==> src/rtl/ctrl_fsm_ws_if.sv <==
// ctrl_fsm_ws_if: bundle between the instruction decoder/datapath and the controller.
//   opcode[2:0], op[1:0]        decoded IR[15:13] / IR[12:11] (datapath -> controller)
//   nsel[2:0], vsel[1:0]        register select (one-hot Rn/Rd/Rm) and writeback source
//   loada..write                datapath register loads, operand muxes, register-file write
//   load_pc, reset_pc, addr_sel PC and memory-address controls
//   load_ir, load_addr          instruction/data-address register loads
//   mem_cmd[1:0]                00 none, 01 read, 10 write
//   w                           high while halted
//   modport master: controller side; modport slave: datapath/memory side
interface ctrl_fsm_ws_if;
    logic [2:0] opcode;
    logic [1:0] op;
    logic [2:0] nsel;
    logic [1:0] vsel;
    logic       loada, loadb, loadc, loads, asel, bsel, write;
    logic       load_pc, reset_pc, addr_sel, load_ir, load_addr;
    logic [1:0] mem_cmd;
    logic       w;
    modport master (
        input  opcode, op,
        output nsel, vsel, loada, loadb, loadc, loads, asel, bsel, write,
               load_pc, reset_pc, addr_sel, load_ir, load_addr, mem_cmd, w
    );
    modport slave (
        output opcode, op,
        input  nsel, vsel, loada, loadb, loadc, loads, asel, bsel, write,
               load_pc, reset_pc, addr_sel, load_ir, load_addr, mem_cmd, w
    );
endinterface

==> src/rtl/ctrl_fsm_ws.sv <==
// ctrl_fsm_ws: multi-cycle fetch/decode/execute controller with memory wait states.
//   MEM_WAIT    extra cycles every memory-access state is held (0..15)
//   clk         rising-edge clock
//   reset       asynchronous active-low reset, forces RST
//   bus         ctrl_fsm_ws_if.master: opcode/op in, all datapath/PC/memory controls out
//   CTRL_HALT_EN  when defined, opcode 111 enters a HALT state (w=1) until reset;
//                 otherwise 111 is treated as an undefined encoding (NOP) and w is 0.
module ctrl_fsm_ws #(
    parameter int MEM_WAIT = 0
) (
    input logic           clk,
    input logic           reset,
    ctrl_fsm_ws_if.master bus
);
    // CMP gets its own ALU state so that loads/loadc stay a pure function of state.
    typedef enum logic [4:0] {
        RST, IF1, IF2, UPDATEPC, DECODE, WRITEIMM, GETB, GETA, MOVSH, ALU, ALU_CMP,
        WRITEREG, ADDR, LDADDR, MEMRD, WRMEM, GETRD, OUTRD, MEMWR
`ifdef CTRL_HALT_EN
        , HALT
`endif
    } state_t;

    state_t     st, nxt;
    logic [3:0] cnt;
    logic       done;

    assign done = cnt == 4'd0;

    // The wait counter is reloaded on every edge that enters a memory state and
    // counts down to 0 while there; it is only nonzero inside such a state.
    always_ff @(posedge clk or negedge reset) begin
        if (!reset) begin
            st  <= RST;
            cnt <= 4'd0;
        end else begin
            st  <= nxt;
            cnt <= (nxt != st && (nxt == IF1 || nxt == MEMRD || nxt == MEMWR)) ? 4'(MEM_WAIT)
                 : done ? cnt : cnt - 4'd1;
        end
    end

    always_comb begin
        nxt = st;
        case (st)
            RST:      nxt = IF1;
            IF1:      nxt = done ? IF2 : IF1;
            IF2:      nxt = UPDATEPC;
            UPDATEPC: nxt = DECODE;
            DECODE: begin
                casez ({bus.opcode, bus.op})
                    5'b110_10:           nxt = WRITEIMM;
                    5'b110_00, 5'b101_??: nxt = GETB;
                    5'b011_00, 5'b100_00: nxt = GETA;
`ifdef CTRL_HALT_EN
                    5'b111_??:           nxt = HALT;
`endif
                    default:             nxt = IF1;
                endcase
            end
            WRITEIMM: nxt = IF1;
            GETB:     nxt = bus.opcode != 3'b101 ? MOVSH : bus.op == 2'b11 ? ALU : GETA;
            GETA:     nxt = bus.opcode != 3'b101 ? ADDR : bus.op == 2'b01 ? ALU_CMP : ALU;
            MOVSH:    nxt = WRITEREG;
            ALU:      nxt = WRITEREG;
            ALU_CMP:  nxt = IF1;
            WRITEREG: nxt = IF1;
            ADDR:     nxt = LDADDR;
            LDADDR:   nxt = bus.opcode == 3'b011 ? MEMRD : GETRD;
            MEMRD:    nxt = done ? WRMEM : MEMRD;
            WRMEM:    nxt = IF1;
            GETRD:    nxt = OUTRD;
            OUTRD:    nxt = MEMWR;
            MEMWR:    nxt = done ? IF1 : MEMWR;
`ifdef CTRL_HALT_EN
            HALT:     nxt = HALT;
`endif
            default:  nxt = RST;
        endcase
    end

    assign bus.nsel      = (st == WRITEIMM || st == GETA) ? 3'b001
                         : st == GETB ? 3'b100
                         : (st == WRITEREG || st == WRMEM || st == GETRD) ? 3'b010 : 3'b000;
    assign bus.vsel      = st == WRITEIMM ? 2'b10 : st == WRMEM ? 2'b01 : 2'b00;
    assign bus.loada     = st == GETA;
    assign bus.loadb     = st == GETB || st == GETRD;
    assign bus.loadc     = st == MOVSH || st == ALU || st == ADDR || st == OUTRD;
    assign bus.loads     = st == ALU_CMP;
    assign bus.asel      = st == MOVSH || st == OUTRD;
    assign bus.bsel      = st == ADDR;
    assign bus.write     = st == WRITEIMM || st == WRITEREG || st == WRMEM;
    assign bus.load_pc   = st == RST || st == UPDATEPC;
    assign bus.reset_pc  = st == RST;
    assign bus.addr_sel  = st == IF1 || st == IF2;
    assign bus.load_ir   = st == IF2;
    assign bus.load_addr = st == LDADDR;
    assign bus.mem_cmd   = (st == IF1 || st == IF2 || st == MEMRD || st == WRMEM) ? 2'b01
                         : st == MEMWR ? 2'b10 : 2'b00;
`ifdef CTRL_HALT_EN
    assign bus.w         = st == HALT;
`else
    assign bus.w         = 1'b0;
`endif
endmodule

==> src/flat_wrapper.sv <==
// flat-port wrapper written by rule: the top's interface ports become plain ports
module ctrl_fsm_ws_flat 
#(
    parameter int MEM_WAIT = 0
)
  (clk, reset, bus_opcode, bus_op, bus_nsel, bus_vsel, bus_loada, bus_loadb, bus_loadc, bus_loads, bus_asel, bus_bsel, bus_write, bus_load_pc, bus_reset_pc, bus_addr_sel, bus_load_ir, bus_load_addr, bus_mem_cmd, bus_w);
  ctrl_fsm_ws_if bus_i ();
  input logic clk;
  input logic reset;
  input wire logic [$bits(bus_i.opcode)-1:0] bus_opcode;
  input wire logic [$bits(bus_i.op)-1:0] bus_op;
  output wire logic [$bits(bus_i.nsel)-1:0] bus_nsel;
  output wire logic [$bits(bus_i.vsel)-1:0] bus_vsel;
  output wire logic [$bits(bus_i.loada)-1:0] bus_loada;
  output wire logic [$bits(bus_i.loadb)-1:0] bus_loadb;
  output wire logic [$bits(bus_i.loadc)-1:0] bus_loadc;
  output wire logic [$bits(bus_i.loads)-1:0] bus_loads;
  output wire logic [$bits(bus_i.asel)-1:0] bus_asel;
  output wire logic [$bits(bus_i.bsel)-1:0] bus_bsel;
  output wire logic [$bits(bus_i.write)-1:0] bus_write;
  output wire logic [$bits(bus_i.load_pc)-1:0] bus_load_pc;
  output wire logic [$bits(bus_i.reset_pc)-1:0] bus_reset_pc;
  output wire logic [$bits(bus_i.addr_sel)-1:0] bus_addr_sel;
  output wire logic [$bits(bus_i.load_ir)-1:0] bus_load_ir;
  output wire logic [$bits(bus_i.load_addr)-1:0] bus_load_addr;
  output wire logic [$bits(bus_i.mem_cmd)-1:0] bus_mem_cmd;
  output wire logic [$bits(bus_i.w)-1:0] bus_w;
  assign bus_i.opcode = bus_opcode;
  assign bus_i.op = bus_op;
  assign bus_nsel = bus_i.nsel;
  assign bus_vsel = bus_i.vsel;
  assign bus_loada = bus_i.loada;
  assign bus_loadb = bus_i.loadb;
  assign bus_loadc = bus_i.loadc;
  assign bus_loads = bus_i.loads;
  assign bus_asel = bus_i.asel;
  assign bus_bsel = bus_i.bsel;
  assign bus_write = bus_i.write;
  assign bus_load_pc = bus_i.load_pc;
  assign bus_reset_pc = bus_i.reset_pc;
  assign bus_addr_sel = bus_i.addr_sel;
  assign bus_load_ir = bus_i.load_ir;
  assign bus_load_addr = bus_i.load_addr;
  assign bus_mem_cmd = bus_i.mem_cmd;
  assign bus_w = bus_i.w;
  ctrl_fsm_ws #(.MEM_WAIT(MEM_WAIT)) u_core (.clk(clk), .reset(reset), .bus(bus_i));
endmodule
==> config.mk <==
export PLATFORM = ihp-sg13g2
export DESIGN_NAME = ctrl_fsm_ws_flat
export DESIGN_NICKNAME = d
export VERILOG_FILES = /design/src/rtl/ctrl_fsm_ws_if.sv /design/src/rtl/ctrl_fsm_ws.sv /design/src/flat_wrapper.sv
export SDC_FILE = /design/constraint.sdc
export NUM_CORES = 1
export LEC_CHECK = 0
export BUFFER_PORTS_ARGS = -buffer_cell sg13g2_buf_2
export CORE_AREA = 17 17 80 83
export CTS_BUF_LIST = sg13g2_buf_8 sg13g2_buf_16
export DETAILED_ROUTE_END_ITERATION = 6
export DIE_AREA = 0 0 97 100
export PLACE_DENSITY = 0.69
export SYNTH_ARGS = -nofsm -noshare
export SYNTH_HDL_FRONTEND = slang
export SYNTH_SLANG_ARGS = --single-unit
==> constraint.sdc <==
create_clock -name clk -period 1.43 [get_ports clk]
set_input_delay 0.2145 -clock clk [delete_from_list [all_inputs] [get_ports clk]]
set_output_delay 0.2145 -clock clk [all_outputs]
set_load 0.03 [all_outputs]
==> ihp-sg13g2_excerpts/config.mk <==
# Some lines of ihp-sg13g2/config.mk
# The design's config.mk overrides what is set with ?=.
export DONT_USE_CELLS += \
sg13g2_lgcp_1 \
sg13g2_sighold \
sg13g2_slgcp_1 \
sg13g2_dfrbp_2
export CORE_MARGIN ?= 17.5
export PLACE_DENSITY ?= 0.65
export MIN_ROUTING_LAYER    ?= Metal2
export MAX_ROUTING_LAYER    ?= Metal5
==> ihp-sg13g2_excerpts/tech.lef <==
# Some lines of ihp-sg13g2/lef/sg13g2_tech.lef
LAYER Metal1
  TYPE ROUTING ;
  DIRECTION HORIZONTAL ;
  PITCH 0.42 ;
  WIDTH 0.16 ;
END Metal1
LAYER Metal2
  TYPE ROUTING ;
  DIRECTION VERTICAL ;
  PITCH 0.48 ;
  WIDTH 0.20 ;
END Metal2
LAYER Metal3
  TYPE ROUTING ;
  DIRECTION HORIZONTAL ;
  PITCH 0.42 ;
  WIDTH 0.20 ;
END Metal3
LAYER Metal4
  TYPE ROUTING ;
  DIRECTION VERTICAL ;
  PITCH 0.48 ;
  WIDTH 0.20 ;
END Metal4
LAYER Metal5
  TYPE ROUTING ;
  DIRECTION HORIZONTAL ;
  PITCH 0.42 ;
  WIDTH 0.20 ;
END Metal5
# Some lines of ihp-sg13g2/lef/sg13g2_stdcell.lef
SITE CoreSite
  CLASS CORE ;
  SIZE 0.48 BY 3.78 ;
END CoreSite
==> ihp-sg13g2_excerpts/setRC.tcl <==
# Some lines of ihp-sg13g2/setRC.tcl
# kohm/um and pF/um, for estimates until the routed wires are extracted.
set_layer_rc -layer Metal2 -resistance 2.53519E-03 -capacitance 1.69121E-04
set_layer_rc -layer Metal3 -resistance 1.54329E-03 -capacitance 1.82832E-04
set_layer_rc -layer Metal4 -resistance 6.31424E-04 -capacitance 1.66454E-04
set_layer_rc -layer Metal5 -resistance 6.84051E-04 -capacitance 8.57431E-05
set_wire_rc -signal -resistance 2.07259E-03 -capacitance 1.73072E-04
set_wire_rc -clock -resistance 2.48603E-03 -capacitance 1.44812E-04
==> ihp-sg13g2_excerpts/cells.lib <==
/* Parts of the Liberty data used for synthesis and timing (excerpt, values as in the source). It
   holds, for a selection of cell families, the type with the most instances after synthesis of the
   first run. Some cells of the worst setup path after synthesis of the first run are included.
   Delay tables are given for some arcs of that path, cut to the rows and columns near its slews and
   loads. Further tables are examples, with their first few index points only. Other cells,
   attributes and tables are omitted. */
/* ihp-sg13g2/lib/sg13g2_stdcell_typ_1p20V_25C.lib */
library (sg13g2_stdcell_typ_1p20V_25C) {
  delay_model : table_lookup;
  capacitive_load_unit (1,pf);
  leakage_power_unit : "1pW";
  time_unit : "1ns";
  voltage_unit : "1V";
  nom_temperature : 25;
  nom_voltage : 1.2;
  operating_conditions (sg13g2_stdcell_typ_1p20V_25C) {
    process : 1;
    temperature : 25;
    voltage : 1.2;
  }
  power_lut_template (POWER_7x7ds1) {
    variable_1 : input_transition_time;
    variable_2 : total_output_net_capacitance;
  }
  lu_table_template (TIMING_DELAY_7x7ds1) {
    variable_1 : input_net_transition;
    variable_2 : total_output_net_capacitance;
  }
  cell (sg13g2_a21oi_1) {
    area : 9.072;
    cell_leakage_power : 114.477;
    pin (Y) {
      direction : "output";
      function : "!((A1*A2)+B1)";
      internal_power () {
        related_pin : "B1";
        rise_power (POWER_7x7ds1) {
          index_1 ("0.0186, 0.0966, 0.174");
          index_2 ("0.001, 0.0234");
          values ( \
            "0.00220478, 0.00264468", \
            "0.00214634, 0.00240001", \
            "0.00229774, 0.00232475" \
          );
        }
      }
    }
    pin (A1) {
      direction : "input";
      capacitance : 0.00301392;
      rise_capacitance : 0.00298592;
      fall_capacitance : 0.00304192;
    }
    pin (A2) {
      direction : "input";
      capacitance : 0.00304949;
      rise_capacitance : 0.00309582;
      fall_capacitance : 0.00300316;
    }
    pin (B1) {
      direction : "input";
      capacitance : 0.00287829;
      rise_capacitance : 0.0029488;
      fall_capacitance : 0.00280779;
    }
  }
  cell (sg13g2_buf_8) {
    area : 23.5872;
    pin (X) {
      direction : "output";
      function : "A";
      timing () {
        related_pin : "A";
        timing_sense : positive_unate;
        timing_type : combinational;
        cell_fall (TIMING_DELAY_7x7ds1) {
          index_1 ("0.0186, 0.0966");
          index_2 ("0.001, 0.1872");
          values ( \
            "0.0630408, 0.128584", \
            "0.100198, 0.166951" \
          );
        }
      }
    }
    pin (A) {
      direction : "input";
      capacitance : 0.00856578;
      rise_capacitance : 0.00870885;
      fall_capacitance : 0.00842272;
    }
  }
  cell (sg13g2_dfrbpq_1) {
    area : 48.9888;
    pin (Q) {
      direction : "output";
      function : "IQ";
      timing () {
        related_pin : "CLK";
        timing_sense : non_unate;
        timing_type : rising_edge;
        cell_fall (TIMING_DELAY_7x7ds1) {
          index_1 ("0.0186, 0.0966");
          index_2 ("0.001, 0.0234, 0.039");
          values ( \
            "0.154285, 0.209118, 0.243731", \
            "0.191894, 0.246853, 0.281603" \
          );
        }
      }
    }
    pin (CLK) {
      direction : "input";
      capacitance : 0.00276968;
      rise_capacitance : 0.00296935;
      fall_capacitance : 0.00253673;
    }
    pin (D) {
      direction : "input";
      capacitance : 0.00141962;
      rise_capacitance : 0.00140953;
      fall_capacitance : 0.00142972;
    }
    pin (RESET_B) {
      direction : "input";
      capacitance : 0.00508666;
      rise_capacitance : 0.00509659;
      fall_capacitance : 0.00507838;
    }
    ff (IQ,IQN) {
      clear : "RESET_B'";
      clocked_on : "CLK";
      next_state : "D";
    }
  }
  cell (sg13g2_nand2b_2) {
    area : 14.5152;
    pin (Y) {
      direction : "output";
      function : "!(!A_N*B)";
      timing () {
        related_pin : "A_N";
        timing_sense : positive_unate;
        timing_type : combinational;
        cell_fall (TIMING_DELAY_7x7ds1) {
          index_1 ("0.0186, 0.0966");
          index_2 ("0.001, 0.0468, 0.078");
          values ( \
            "0.0842136, 0.188233, 0.254974", \
            "0.122387, 0.226631, 0.293458" \
          );
        }
      }
    }
    pin (A_N) {
      direction : "input";
      capacitance : 0.00219968;
      rise_capacitance : 0.00223209;
      fall_capacitance : 0.00216728;
    }
    pin (B) {
      direction : "input";
      capacitance : 0.00561566;
      rise_capacitance : 0.00570838;
      fall_capacitance : 0.00552294;
    }
  }
  cell (sg13g2_nand3_1) {
    area : 9.072;
    cell_leakage_power : 87.1848;
    pin (Y) {
      direction : "output";
      function : "!(A*B*C)";
    }
    pin (A) {
      direction : "input";
      capacitance : 0.00287977;
      rise_capacitance : 0.00291574;
      fall_capacitance : 0.0028438;
    }
    pin (B) {
      direction : "input";
      capacitance : 0.00300949;
      rise_capacitance : 0.00311491;
      fall_capacitance : 0.00290407;
    }
    pin (C) {
      direction : "input";
      capacitance : 0.00297917;
      rise_capacitance : 0.00310025;
      fall_capacitance : 0.00285809;
    }
  }
  cell (sg13g2_nor2_1) {
    area : 7.2576;
    cell_leakage_power : 82.9235;
    pin (Y) {
      direction : "output";
      function : "!(A+B)";
      internal_power () {
        related_pin : "B";
        rise_power (POWER_7x7ds1) {
          index_1 ("0.0186, 0.0966, 0.174");
          index_2 ("0.001, 0.0234, 0.039");
          values ( \
            "0.00214703, 0.00254861, 0.00255102", \
            "0.00206685, 0.00230515, 0.00233929", \
            "0.00221496, 0.00228389, 0.00230219" \
          );
        }
      }
    }
    pin (A) {
      direction : "input";
      capacitance : 0.00304068;
      rise_capacitance : 0.00301218;
      fall_capacitance : 0.00306918;
    }
    pin (B) {
      direction : "input";
      capacitance : 0.00291906;
      rise_capacitance : 0.00299277;
      fall_capacitance : 0.00284534;
    }
  }
  cell (sg13g2_nor4_1) {
    area : 10.8864;
    pin (Y) {
      direction : "output";
      function : "!(A+B+C+D)";
      timing () {
        related_pin : "C";
        timing_sense : negative_unate;
        timing_type : combinational;
        cell_rise (TIMING_DELAY_7x7ds1) {
          index_1 ("0.0186, 0.0966, 0.174");
          index_2 ("0.001, 0.0234");
          values ( \
            "0.0976314, 0.364548", \
            "0.121566, 0.390387", \
            "0.138547, 0.414868" \
          );
        }
      }
    }
    pin (A) {
      direction : "input";
      capacitance : 0.00298675;
      rise_capacitance : 0.0029524;
      fall_capacitance : 0.00302109;
    }
    pin (B) {
      direction : "input";
      capacitance : 0.003003;
      rise_capacitance : 0.00299387;
      fall_capacitance : 0.00301212;
    }
    pin (C) {
      direction : "input";
      capacitance : 0.00297233;
      rise_capacitance : 0.00298617;
      fall_capacitance : 0.00295848;
    }
    pin (D) {
      direction : "input";
      capacitance : 0.00283259;
      rise_capacitance : 0.00292446;
      fall_capacitance : 0.00274073;
    }
  }
}
# --- Yosys cells after proc, flatten, opt, wreduce, memory -nomap -nowiden ---
# Index checks and enable logic that the tools add are counted.
# Widths: inputs -> output; s select.
word_totals:
  regBits: 9
  inputBits: 7
  output_inout_bits: 20
  word_cells: 77
classes:
  add_sub_neg: 1
  eq_ne: 32
  muxes: 19
  reduce_logical: 23
ops:
  columns: ["op", "n"]
  rows:
  - ["$pmux 5 s14", 1]
  - ["$eq 5x4->1 const B", 10]
  - ["$eq 5x5->1 const B", 7]
  - ["$eq 5x3->1 const B", 4]
  - ["$mux 5", 4]
  - ["$logic_or 1x1->1", 16]
  - ["$mux 2", 6]
  - ["$mux 4", 3]
  - ["$eq 5x1->1 const B", 2]
  - ["$eq 5x2->1 const B", 2]
  - ["$pmux 3 s3", 1]
  - ["$mux 3", 2]
  - ["$reduce_or 2->1", 3]
  - ["$logic_not 5->1", 1]
  - ["$ne 5x5->1", 1]
  - ["$reduce_or 5->1", 1]
  - ["$logic_not 4->1", 1]
  - ["$sub 4x1->4 const B", 1]
  - ["$eq 3x2->1 const B", 1]
  - ["$eq 3x3->1 const B", 1]
  - ["$ne 3x3->1 const B", 1]
  - ["$eq 2x1->1 const B", 1]
  - ["$eq 2x2->1 const B", 1]
  - ["$mux 1", 2]
  - ["other kinds (2)", 2]

# --- Longest topological paths before layout ---
# Gate-level depths: netlist of the first run.
logic_depth:
  ltp_word: 9
  mapped_depth: 10
  depth_no_buf: 8

# --- Worst setup path before layout of the first run ---
# OpenSTA, ideal clock, no wires.
synth_path:
  kind: "register to register"
  startpoint: "reg u_core.st[0]"
  endpoint: "reg u_core.cnt[0]"
  setup_time_ns: 0.141
  arrival_ns: 1.254
  required_time_ns: 1.289
  path_slack_ns: 0.035
  stages_incl_launch_ff: 8
  n_path_buf: 1
  period_less_slack_ns: 1.395
  path_cell_list: "dfrbpq_1 -> buf_8 -> nand2b_2 -> nor3_2 -> a221oi_1 -> a221oi_1 -> a221oi_1 -> nor4_1"
synth_via:
  elab_chain_len: 8
  word_cells_on_any_way: 31
  cone_classes: "23 x eq/ne; 2 x mux; 6 x reduce/logical"
synth_rtl:
  columns: ["element", "line_no", "source"]
  rows:
  - ["from (decl)", "ctrl_fsm_ws.sv:24", "state_t st, nxt;"]
  - ["from (signal assigned)", "ctrl_fsm_ws.sv:37", "st <= nxt;"]
  - ["$eq 5x4->1 (tied with other cells)", "ctrl_fsm_ws.sv:45", "case (st)"]
  - ["$reduce_or 5->1 (no line) / $reduce_or 2->1 (equally long branches)", null, null]
  - ["$pmux 5 s14", "ctrl_fsm_ws.sv:45", null]
  - ["$eq 5x1->1 / $eq 5x4->1 (equally long branches)", "ctrl_fsm_ws.sv:38", "cnt <= (nxt != st && (nxt == IF1 || nxt == MEMRD || nxt == MEMWR)) ? 4'(MEM_WAIT)"]
  - ["$logic_or 1x1->1 (2 in a row)", "ctrl_fsm_ws.sv:38", null]
  - ["$logic_and 1x1->1 *", "ctrl_fsm_ws.sv:38", null]
  - ["$ne 2x2->1 (no line) / $mux 4 (equally long branches)", null, null]
  - ["to (signal assigned)", "ctrl_fsm_ws.sv:38", null]
  - ["to (decl)", "ctrl_fsm_ws.sv:25", "logic [3:0] cnt;"]
# Every way passes the cells marked *; elsewhere a longest branch is shown, timed or not.
# A chain may end at the register's enable or synchronous reset.

# --- Final worst setup path of the first run ---
layout_path:
  startpoint: "reg u_core.st[1]"
  endpoint: "reg u_core.cnt[1]"
# Same word-level chain as after synthesis.

# --- Cells and area after synthesis of the first run, for the excerpt's cell types ---
synth_cells_by_type:
  columns: ["lib_cell", "n", "area_um2"]
  rows:
  - ["nor2_1", 22, 159.7]
  - ["a21oi_1", 10, 90.7]
  - ["nand3_1", 10, 90.7]
  - ["dfrbpq_1", 9, 440.9]
  - ["nor4_1", 4, 43.5]
  - ["nand2b_2", 3, 43.5]
  - ["buf_8", 1, 23.6]
  - ["types not in the excerpt (25)", 92, 896.2]
  - ["total", 151, 1788.8]

# --- Worst setup path after synthesis of the first run, arc by arc ---
# OpenSTA, ideal clock, no wires.
synth_path_start:
  kind: "register to register"
  launch_clk_at_ns: 0.0000
synth_path_arcs:
  columns: ["lib_cell", "pins", "edge_in_out", "in_slew_ns", "fanout", "load_cap_pF", "arc_delay_ns"]
  rows:
  - ["dfrbpq_1", "CLK->Q", "rise->fall", 0.0000, 1, 0.0084, 0.1635]
  - ["buf_8", "A->X", "fall->fall", 0.0358, 8, 0.0238, 0.0793]
  - ["nand2b_2", "A_N->Y", "fall->fall", 0.0251, 7, 0.0264, 0.1451]
  - ["nor3_2", "B->Y", "fall->rise", 0.0941, 3, 0.0361, 0.2486]
  - ["a221oi_1", "A1->Y", "rise->fall", 0.2591, 4, 0.0116, 0.1952]
  - ["a221oi_1", "B1->Y", "fall->rise", 0.1537, 1, 0.0031, 0.1559]
  - ["a221oi_1", "B2->Y", "rise->fall", 0.1095, 4, 0.0120, 0.1347]
  - ["nor4_1", "C->Y", "fall->rise", 0.1206, 1, 0.0014, 0.1318]
synth_path_end:
  arrival_ns: 1.2541
  required_time_ns: 1.2893
  path_slack_ns: 0.0352

==> results_dict.tcl, run 1 <==
set metrics [dict create \
    status "finished with violations" \
    failed_checks "setup timing" \
    post-synth-top-count-cell "nor2_1" \
    yosysSeqAreaShare 0.2465 \
    die_w_um 97 \
    cts_tree "done" \
    dieArea_mm2 0.009700 \
    grt_usage 0.07132 \
    crit_path_end_kind "register" \
    antenna_found_initial 0 \
    drtPass1Iterations 4 \
    cp.depth 12 \
    synthMuxAreaShare 0 \
    power_density_mw_per_mm2 786.6 \
    clock_latency_ns 0.12 \
    vias 1425 \
    gp_congestion 0.5241 \
    final_core_util 0.6803 \
    core-area_mm2 0.003774 \
    path_class "register to register" \
    finalMaxSlewViolations 0 \
    num_io_pins 27 \
    min_path_type "primary input to asynchronous set/reset pin" \
    taps 0 \
    synth_largest_area_cell "dfrbpq_1" \
    slowest_delay_ns 0.21 \
    cts_buffers 3 \
    syn_area_per_cell_um2 11.85 \
    place_area_mm2 0.002255 \
    syn_to_final_growth_pct 43.51 \
    place_hpwl_um 3748 \
    reg2reg_depth 12 \
    cp-endpoint "u_core.cnt[1]" \
    worst_pin_slew_ns 0.2410 \
    rows 16 \
    synth_comb_area_leader "simple AND/OR/NAND/NOR gates" \
    hold_buffers 0 \
    synth_compound_area_frac 0.1673 \
    cp_data_required_time_ns 1.41 \
    slew_headroom 0.9039 \
    maxCapViolCount 0 \
    leakagePower_nw 89.88 \
    layout_min_cycle_time_ns 1.481 \
    r2r-start "u_core.st[1]" \
    routedWlPerCell_um 21.25 \
    cts_buffer_depth 2 \
    synth_top_flop_cell "dfrbpq_1" \
    die_h_um 100 \
    hold_violations 0 \
    ir_drop_mv 7.199 \
    ant_nets 0 \
    n_antenna_cell 0 \
    crit_buf_inv 4 \
    overflow 0 \
    yosysUniqueCellTypes 32 \
    rr_endpoint "u_core.cnt[1]" \
    synth_top_area_frac 0.2465 \
    slowest_stage "dfrbpq_2" \
    ys_top_cells_by_count "nor2_1 (22), nor3_1 (11)" \
    first_iter_violations 151 \
    post-route-drc-count 0 \
    drive_above_1_share 0.2681 \
    vias_per_cell 6.064 \
    worstPathMaxFanout 5 \
    rsz0062_at_grt "true" \
    numClockSinks 9 \
    timing.fmax_ghz 0.6754 \
    ys_ff_latch 9 \
    syn-num-nets 158 \
    skew_ns 0.0003034 \
    portBuffers 25 \
    crit_chain "nand2b_2 > o21ai_1 > nand2b_1 > o21ai_1 > buf_2 > buf_1 > nor2_2 > xor2_1 > buf_1 > a22oi_1 > buf_4 > nor3_1" \
    grt_pass1_wl_um 7783 \
    synth_area_leaders "dfrbpq_1 (25%), nor2_1 (8.9%), nor3_1 (5.6%)" \
    yosys.area_share.xor_xnor 0.008114 \
    htreeDepth 1 \
    final_nets 243 \
    grt_pass1_vias 1288 \
    finalNonFillerCells 235 \
    grt_max_degree 9 \
    root_buffer "buf_8" \
    crit_family "simple AND/OR/NAND/NOR gates" \
    timing.final.crit_share 1.035 \
    postLayoutCellArea_mm2 0.002567 \
    wirelength_um 4993 \
    syn-instance-count 151 \
    synthSimpleGateAreaFrac 0.4777 \
    finalSetupViolCount 4 \
    regToRegSetupSlack_ns -0.05 \
    setup_slack_ns -0.05062 \
    place_inst 210 \
    startpoint "u_core.st[1]" \
    yosys_warnings 1 \
    arrival_ns 1.47 \
    drv_fanout 0 \
    start_kind "register" \
    start_util 0.4740 \
    cts.clk_slew.worst_paths_ns 0.02 \
    syn_area_mm2 0.001789 \
]
timing repair:
action,CTS,global route
gates resized for setup,3,14
setup buffers,9,14
pin swaps,2,13
hold endpoints to repair,0,0
endpoints found under the setup margin,4,6
flip-flops by register name (all words and copies together) (netlist names):
| register | count |
|---|---|
| u_core.cnt | 4 |
| u_core.st | 5 |
worst min-delay path by stage:
stage | cells after the start | to
global placement | 1 | u_core.cnt[0]
finish | 1 | u_core.cnt[2]
CTS | 1 | u_core.st[2]
detailed placement | 1 | u_core.cnt[0]
global route | 1 | u_core.st[2]
floorplan | 1 | u_core.cnt[0]
metal layers:
layer   GRT usage  wire (µm)  up-vias
Metal1          -          -      699
Metal4          0        319        0
Metal2     0.1982       2508      659
Metal3     0.1018       2165       67
Metal5          0          0        -
per-stage QoR:
stage | worst slack (ns) | power [mW] | hold slack (ns) | TNS [ns]
floorplan | 0.03521 | 1.206 | 0.2806 | 0
global placement | -0.01679 | 1.601 | 0.2942 | -0.05413
finish | -0.05062 | 2.019 | 0.2679 | -0.1590
global route | -0.1338 | 2.149 | 0.2647 | -0.4640
detailed placement | -0.07276 | 1.623 | 0.3121 | -0.2214
CTS | 0.003957 | 1.894 | 0.2665 | 0
cells by family after synthesis:
group	Yosys count
AND/OR/NAND/NOR	91
AO/OA/AOI/OAI	29
buffers and inverters	20
flip-flops	9
XOR/XNOR	1
other	1
area by class of cell:
| cell class | instances | area, µm² |
|---|---|---|
| sequential | 9 | 451.8 |
| clock inverter | 1 | 5.443 |
| inverter | 11 | 61.69 |
| timing repair buffer | 89 | 747.5 |
| tie | 1 | 7.258 |
| fill | 208 | 1207 |
| clock buffer | 3 | 70.76 |
| multi-input combinational | 121 | 1223 |
power breakdown:
part	switching, mW	internal [mW]
Combinational	0.771	0.549
Clock	0.0680	0.156
Sequential	0.0530	0.422
placed cells by master, fill, tap and decap left out, types with 2 or more instances in the layout:
cell type / netlist / final
nor4_2: 1 / 3
a221oi_1: 4 / 4
buf_4: 4 / 2
nand2_2: 1 / 2
nor2b_2: 1 / 2
nor2b_1: 5 / 4
nor2_2: 1 / 4
nor4_1: 4 / 2
dfrbpq_2: 0 / 6
nand2_1: 10 / 9
nor2_1: 22 / 19
a22oi_1: 4 / 4
dfrbpq_1: 9 / 3
buf_8: 1 / 5
nor3_1: 11 / 9
nand2b_1: 6 / 6
or2_1: 2 / 2
a21o_1: 2 / 2
buf_1: 4 / 55
a21oi_1: 10 / 10
or2_2: 2 / 2
nand3b_1: 4 / 4
inv_1: 10 / 11
nand2b_2: 3 / 3
nor3_2: 1 / 3
buf_2: 0 / 30
nand4_1: 5 / 5
nand3_1: 10 / 10
o21ai_1: 9 / 9
Power figures use the tool's default switching activity.
==> inputs of run 2 (changes only) <==
==> constraint.sdc (replaced) <==
create_clock -name clk -period 1.43 [get_ports clk]
set_input_delay 0.286 -clock clk [delete_from_list [all_inputs] [get_ports clk]]
set_output_delay 0.286 -clock clk [all_outputs]
set_load 0.03 [all_outputs]
==> results_dict.tcl, run 2 (same netlist as run 1, synthesis figures left out) <==
set metrics [dict create \
    pwr-share-clk 0.109 \
    post-route-drc-count 0 \
    seq_power_share 0.234 \
    routedWlPerCell_um 21.76 \
    place_inst 215 \
    drv_fanout 0 \
    grt_max_degree 9 \
    slew_headroom 0.9032 \
    reg2reg_depth 9 \
    cts_buffers 3 \
    cts.clk_slew.worst_paths_ns 0.02 \
    hold_violations 0 \
    crit_path_end_kind "register" \
    setup_slack_ns -0.06004 \
    grt_usage 0.07455 \
    final_common_cell "buf_1" \
    hold_buffers 0 \
    grt_pass1_vias 1318 \
    final_cell_mix "buf_1 (55), buf_2 (27), nor2_1 (19)" \
    wirelength_um 5136 \
    antenna_found_initial 0 \
    place_hpwl_um 3871 \
    n_antenna_cell 0 \
    grt_pass1_wl_um 7999 \
    min_path_type "register to register" \
    finalMaxSlewViolations 0 \
    largest_reg_flops 5 \
    overflow 0 \
    p_sw_mw 0.8917 \
    dieArea_mm2 0.009700 \
    cts_buffer_depth 2 \
    combPwrFrac 0.657 \
    drtPass1Iterations 4 \
    finalSetupViolCount 4 \
    root_buffer "buf_8" \
    rows 16 \
    num_io_pins 27 \
    gp_congestion 0.5176 \
    top_register "u_core.st" \
    die_w_um 97 \
    status "finished with violations" \
    cts_tree "done" \
    netSwitchingFraction 0.4418 \
    first_iter_violations 172 \
    start_util 0.4740 \
    clock_latency_ns 0.12 \
    skew_ns 0.001020 \
    worstPathMaxFanout 4 \
    holdWs_ns 0.3206 \
    largestRegisters "u_core.st (5), u_core.cnt (4)" \
    syn_to_final_growth_pct 46.75 \
    maxCapViolCount 0 \
    taps 0 \
    worst_pin_slew_ns 0.2428 \
    path_class "primary input to register" \
    portBuffers 25 \
    cp_data_required_time_ns 1.41 \
    core-area_mm2 0.003774 \
    htreeDepth 1 \
    ant_nets 0 \
    start_kind "primary input" \
    layout_min_cycle_time_ns 1.490 \
    timing.final.crit_share 1.042 \
    vias_per_cell 6.114 \
    rsz0062_at_grt "true" \
    arrival_ns 1.47 \
    timing.fmax_ghz 0.6711 \
    failed_checks "setup timing" \
    holdPathStages 2 \
    ir_drop_mv 4.678 \
    numClockSinks 9 \
    power_density_mw_per_mm2 768.7 \
    vias 1443 \
    drive_above_1_share 0.2669 \
    finalNonFillerCells 236 \
    die_h_um 100 \
    final_nets 244 \
    leakagePower_nw 91.04 \
    p_int_mw 1.127 \
    nFillCells 189 \
]
[run 2: path summary, 6_finish.rpt]
path                       slack [ns]           from            end
setup / recovery                -0.06  bus_opcode[2]  u_core.cnt[0]
hold / removal                   0.32  u_core.cnt[3]  u_core.cnt[3]
setup reg to reg                -0.04   u_core.st[3]  u_core.cnt[0]
hold reg to reg                  0.32  u_core.cnt[3]  u_core.cnt[3]
max in group asynchronous        0.84          reset   u_core.st[4]
min in group asynchronous        0.35          reset  u_core.cnt[2]
[run 2: metrics by stage]
stage	instance area (µm²)	power (mW)	TNS (ns)	setup WS (ns)	utilization
floorplan	1789	1.206	0	0.03521	-
global placement	2263	1.561	-0.3324	-0.08946	0.5995
detailed placement	2263	1.594	-0.7689	-0.2359	0.5995
CTS	2502	1.927	-0.007831	-0.007831	0.6630
global route	2625	2.142	-0.5088	-0.1459	0.6957
finish	2625	2.018	-0.1959	-0.06004	0.6957
[run 2: critical path, stage by stage]
cell and delay [ns]:
buf_8 0.06, nand3b_1 0.18, o21ai_1 0.14, nand2b_1 0.10, o21ai_1 0.07, buf_2 0.12, nor2_2 0.04, buf_2 0.08
nand3_1 0.05, a221oi_1 0.08, buf_2 0.12, nor4_2 0.13
[run 2: area by class of cell]
type                       instances  area [µm²]  share of cell area
tie                                1       7.258            0.002764
clock inverter                     1       5.443            0.002073
timing repair buffer              90       805.6              0.3068
clock buffer                       3       70.76             0.02695
multi-input combinational        121        1219              0.4644
sequential                         9       448.2              0.1707
inverter                          11       68.95             0.02626
[run 2: power groups by stage]
| stage | Clock, mW | Sequential (mW) | Combinational [mW] |
|---|---|---|---|
| 2_1_floorplan | 0 | 0.437 | 0.769 |
| 3_3_place_gp | 0 | 0.460 | 1.10 |
| 3_5_place_dp | 0 | 0.462 | 1.13 |
| 4_1_cts | 0.224 | 0.467 | 1.24 |
| 5_1_grt | 0.237 | 0.478 | 1.43 |
| 6_report | 0.220 | 0.472 | 1.33 |
[run 2: timing repair]
item,CTS,global route
resized for setup,15,10
setup buffers,11,7
cloned,0,0
setup endpoints to repair,5,5
pin swaps,10,12
[run 2: metal layers]
layer,routed length (µm),share of wire,vias to the layer above,track usage
Metal1,-,-,703,-
Metal5,0,0,-,0
Metal4,380,0.074,0,0
Metal2,2610,0.51,671,0.2088
Metal3,2145,0.42,69,0.1052
==> inputs of run 3 (changes only) <==
--- a/config.mk
+++ b/config.mk
@@ -5,12 +5,13 @@
 export SDC_FILE = /design/constraint.sdc
 export NUM_CORES = 1
 export LEC_CHECK = 0
+export ABC_AREA = 1
 export BUFFER_PORTS_ARGS = -buffer_cell sg13g2_buf_2
 export CORE_AREA = 17 17 80 83
 export CTS_BUF_LIST = sg13g2_buf_8 sg13g2_buf_16
 export DETAILED_ROUTE_END_ITERATION = 6
 export DIE_AREA = 0 0 97 100
-export PLACE_DENSITY = 0.69
+export PLACE_DENSITY = 0.7
 export SYNTH_ARGS = -nofsm -noshare
 export SYNTH_HDL_FRONTEND = slang
 export SYNTH_SLANG_ARGS = --single-unit
==> results_dict.tcl, run 3 <==
set metrics [dict create \
    power_density_mw_per_mm2 724.6 \
    layout_min_cycle_time_ns 1.348 \
    routed-wl-metal3_um 1837 \
    synth_compound_area_frac 0.09732 \
    pre_cts_slack_ns -0.004034 \
    p_sw_mw 0.7357 \
    wirelength_um 4370 \
    post-route-drc-count 0 \
    finalMaxSlewViolations 0 \
    wl_metal4_um 173 \
    final_common_cell "nand2_1" \
    grt_usage 0.06341 \
    post-synth-top-count-cell "nand2_1" \
    synth_largest_area_cell "dfrbpq_1" \
    die_h_um 100 \
    core-area_mm2 0.003774 \
    cp_data_required_time_ns 1.14 \
    rows 16 \
    min_path_type "register to register" \
    top_register "u_core.st" \
    crit_path_end_kind "output port" \
    ys_ff_latch 9 \
    hold_buffers 0 \
    gp_congestion 0.4891 \
    portBuffers 25 \
    die_w_um 97 \
    path_class "register to output port" \
    grt_max_degree 7 \
    slowest_stage "dfrbpq_2" \
    start_kind "register" \
    setup_slack_ns 0.08183 \
    syn-instance-count 184 \
    n_antenna_cell 0 \
    ant_nets 0 \
    cts_tree "done" \
    synth_comb_area_leader "simple AND/OR/NAND/NOR gates" \
    synth_area_leaders "dfrbpq_1 (24%), nand2_1 (18%), nor2_1 (15%)" \
    nFillCells 248 \
    power_mw 1.645 \
    routedWlPerCell_um 19.34 \
    numClockSinks 9 \
    synth_top_flop_cell "dfrbpq_1" \
    first_iter_violations 96 \
    syn-num-nets 191 \
    largestRegisters "u_core.st (5), u_core.cnt (4)" \
    dieArea_mm2 0.009700 \
    final_core_util 0.6014 \
    p_int_mw 0.9088 \
    synth_top_area_frac 0.2413 \
    htreeDepth 1 \
    regArea_um2 450.0 \
    cts_buffers 3 \
    synthSimpleGateAreaFrac 0.5492 \
    yosys.area_share.xor_xnor 0.007944 \
    ir_drop_mv 3.631 \
    antenna_found_initial 0 \
    start_util 0.4841 \
    status "completed" \
    drive_above_1_share 0.2655 \
    taps 0 \
    num_io_pins 27 \
    timing.fmax_ghz 0.7417 \
    ys_top_cells_by_count "nand2_1 (46), nor2_1 (37), inv_1 (27)" \
    pwr-share-clk 0.136 \
    crit_top_cell "buf_1" \
    combPwrFrac 0.578 \
    cts_buffer_depth 2 \
    worstPathMaxFanout 6 \
    wl_metal2_um 2359 \
    leakagePower_nw 101.4 \
    slew_headroom 0.9249 \
    slowest_delay_ns 0.21 \
    syn_area_per_cell_um2 9.930 \
    yosys_warnings 1 \
    yosysUniqueCellTypes 20 \
    syn_to_final_growth_pct 24.23 \
    syn_area_mm2 0.001827 \
    yosysSeqAreaShare 0.2413 \
    arrival_ns 1.06 \
    finalSetupTns_ns 0 \
    root_buffer "buf_8" \
    final_nets 234 \
    overflow 0 \
    netSwitchingFraction 0.4473 \
    clock_latency_ns 0.12 \
    largest_reg_flops 5 \
    place_hpwl_um 3584 \
    seq_power_share 0.286 \
    worst_pin_slew_ns 0.1882 \
    synthMuxAreaShare 0 \
    timing.final.crit_share 0.9428 \
    multi_input_area_mm2 0.001227 \
    finalSetupViolCount 0 \
    cts.clk_slew.worst_paths_ns 0.02 \
    grt_pass1_vias 1158 \
    vias_per_cell 5.385 \
    hold_violations 0 \
    grt_pass1_wl_um 6804 \
    drtPass1Iterations 4 \
    final_cell_mix "nand2_1 (44), nor2_1 (33), inv_1 (27), buf_2 (25), nand3_1 (19)" \
    maxCapViolCount 0 \
    vias 1217 \
    skew_ns 0.001554 \
    drv_fanout 0 \
    crit_chain "inv_2 > nand3_1 > buf_1 > buf_1 > buf_1 > buf_1 > nor2_2 > buf_2" \
]
[run 3: cells by family after synthesis]
logic type / count (synthesis)
simple gates: 124
compound gates: 17
other cells: 1
flops: 9
buf+inv: 32
xor+xnor: 1
[run 3: critical path: cells and delay by family, from the launching register on]
family / cells / cell delay, ns
DFF: 1 / 0.21
and+or+nand+nor: 2 / 0.23
buffers and inverters: 6 / 0.48
[run 3: stage by stage]
| stage | instance area [µm²] | instances | hold WS [ns] |
|---|---|---|---|
| after floorplan | 1827 | 184 | 0.2540 |
| after global placement | 2076 | 212 | 0.2715 |
| after detailed placement | 2076 | 212 | 0.2763 |
| after CTS | 2152 | 216 | 0.2845 |
| after global routing | 2270 | 226 | 0.3024 |
| final | 2270 | 226 | 0.2862 |
[run 3: path summary, 6_finish.rpt]
| path | from | to | slack (ns) | cells past startpoint |
|---|---|---|---|---|
| max in group asynchronous | reset | u_core.cnt[2] | 0.85 | 2 |
| worst min register to register | u_core.cnt[3] | u_core.cnt[3] | 0.29 | 2 |
| worst max register to register | u_core.cnt[0] | u_core.cnt[3] | 0.11 | 9 |
| worst max-delay path | u_core.st[3] | bus_nsel[0] | 0.08 | 8 |
| worst min-delay path | u_core.cnt[3] | u_core.cnt[3] | 0.29 | 2 |
| min in group asynchronous | reset | u_core.st[4] | 0.38 | 1 |
[run 3: area by class of cell]
cell class | count | area share
Multi-Input combinational cell | 142 | 0.5404
Sequential cell | 9 | 0.1982
Timing Repair Buffer | 39 | 0.1447
Inverter | 31 | 0.07994
Clock buffer | 3 | 0.03118
Tie cell | 1 | 0.003197
Clock inverter | 1 | 0.002398
[run 3: what timing repair did]
action / CTS / global route
hold endpoints to repair: 0 / 0
gates resized for setup: 0 / 15
setup endpoints to repair: 0 / 5
setup buffers: 0 / 10
[run 3: routing by layer]
metal,vias to the layer above,part of all wire,global-route usage
Metal5,-,0,0
Metal4,0,0.040,0
Metal3,28,0.42,0.09267
Metal2,533,0.54,0.1731
Metal1,656,-,-
[run 3: power groups by stage]
stage | combinational, mW | sequential [mW] | clock [mW]
floorplan | 0.649 | 0.444 | 0
global placement | 0.881 | 0.458 | 0
detailed placement | 0.884 | 0.457 | 0
CTS | 0.889 | 0.454 | 0.225
global route | 1.06 | 0.475 | 0.236
finish | 0.950 | 0.471 | 0.224
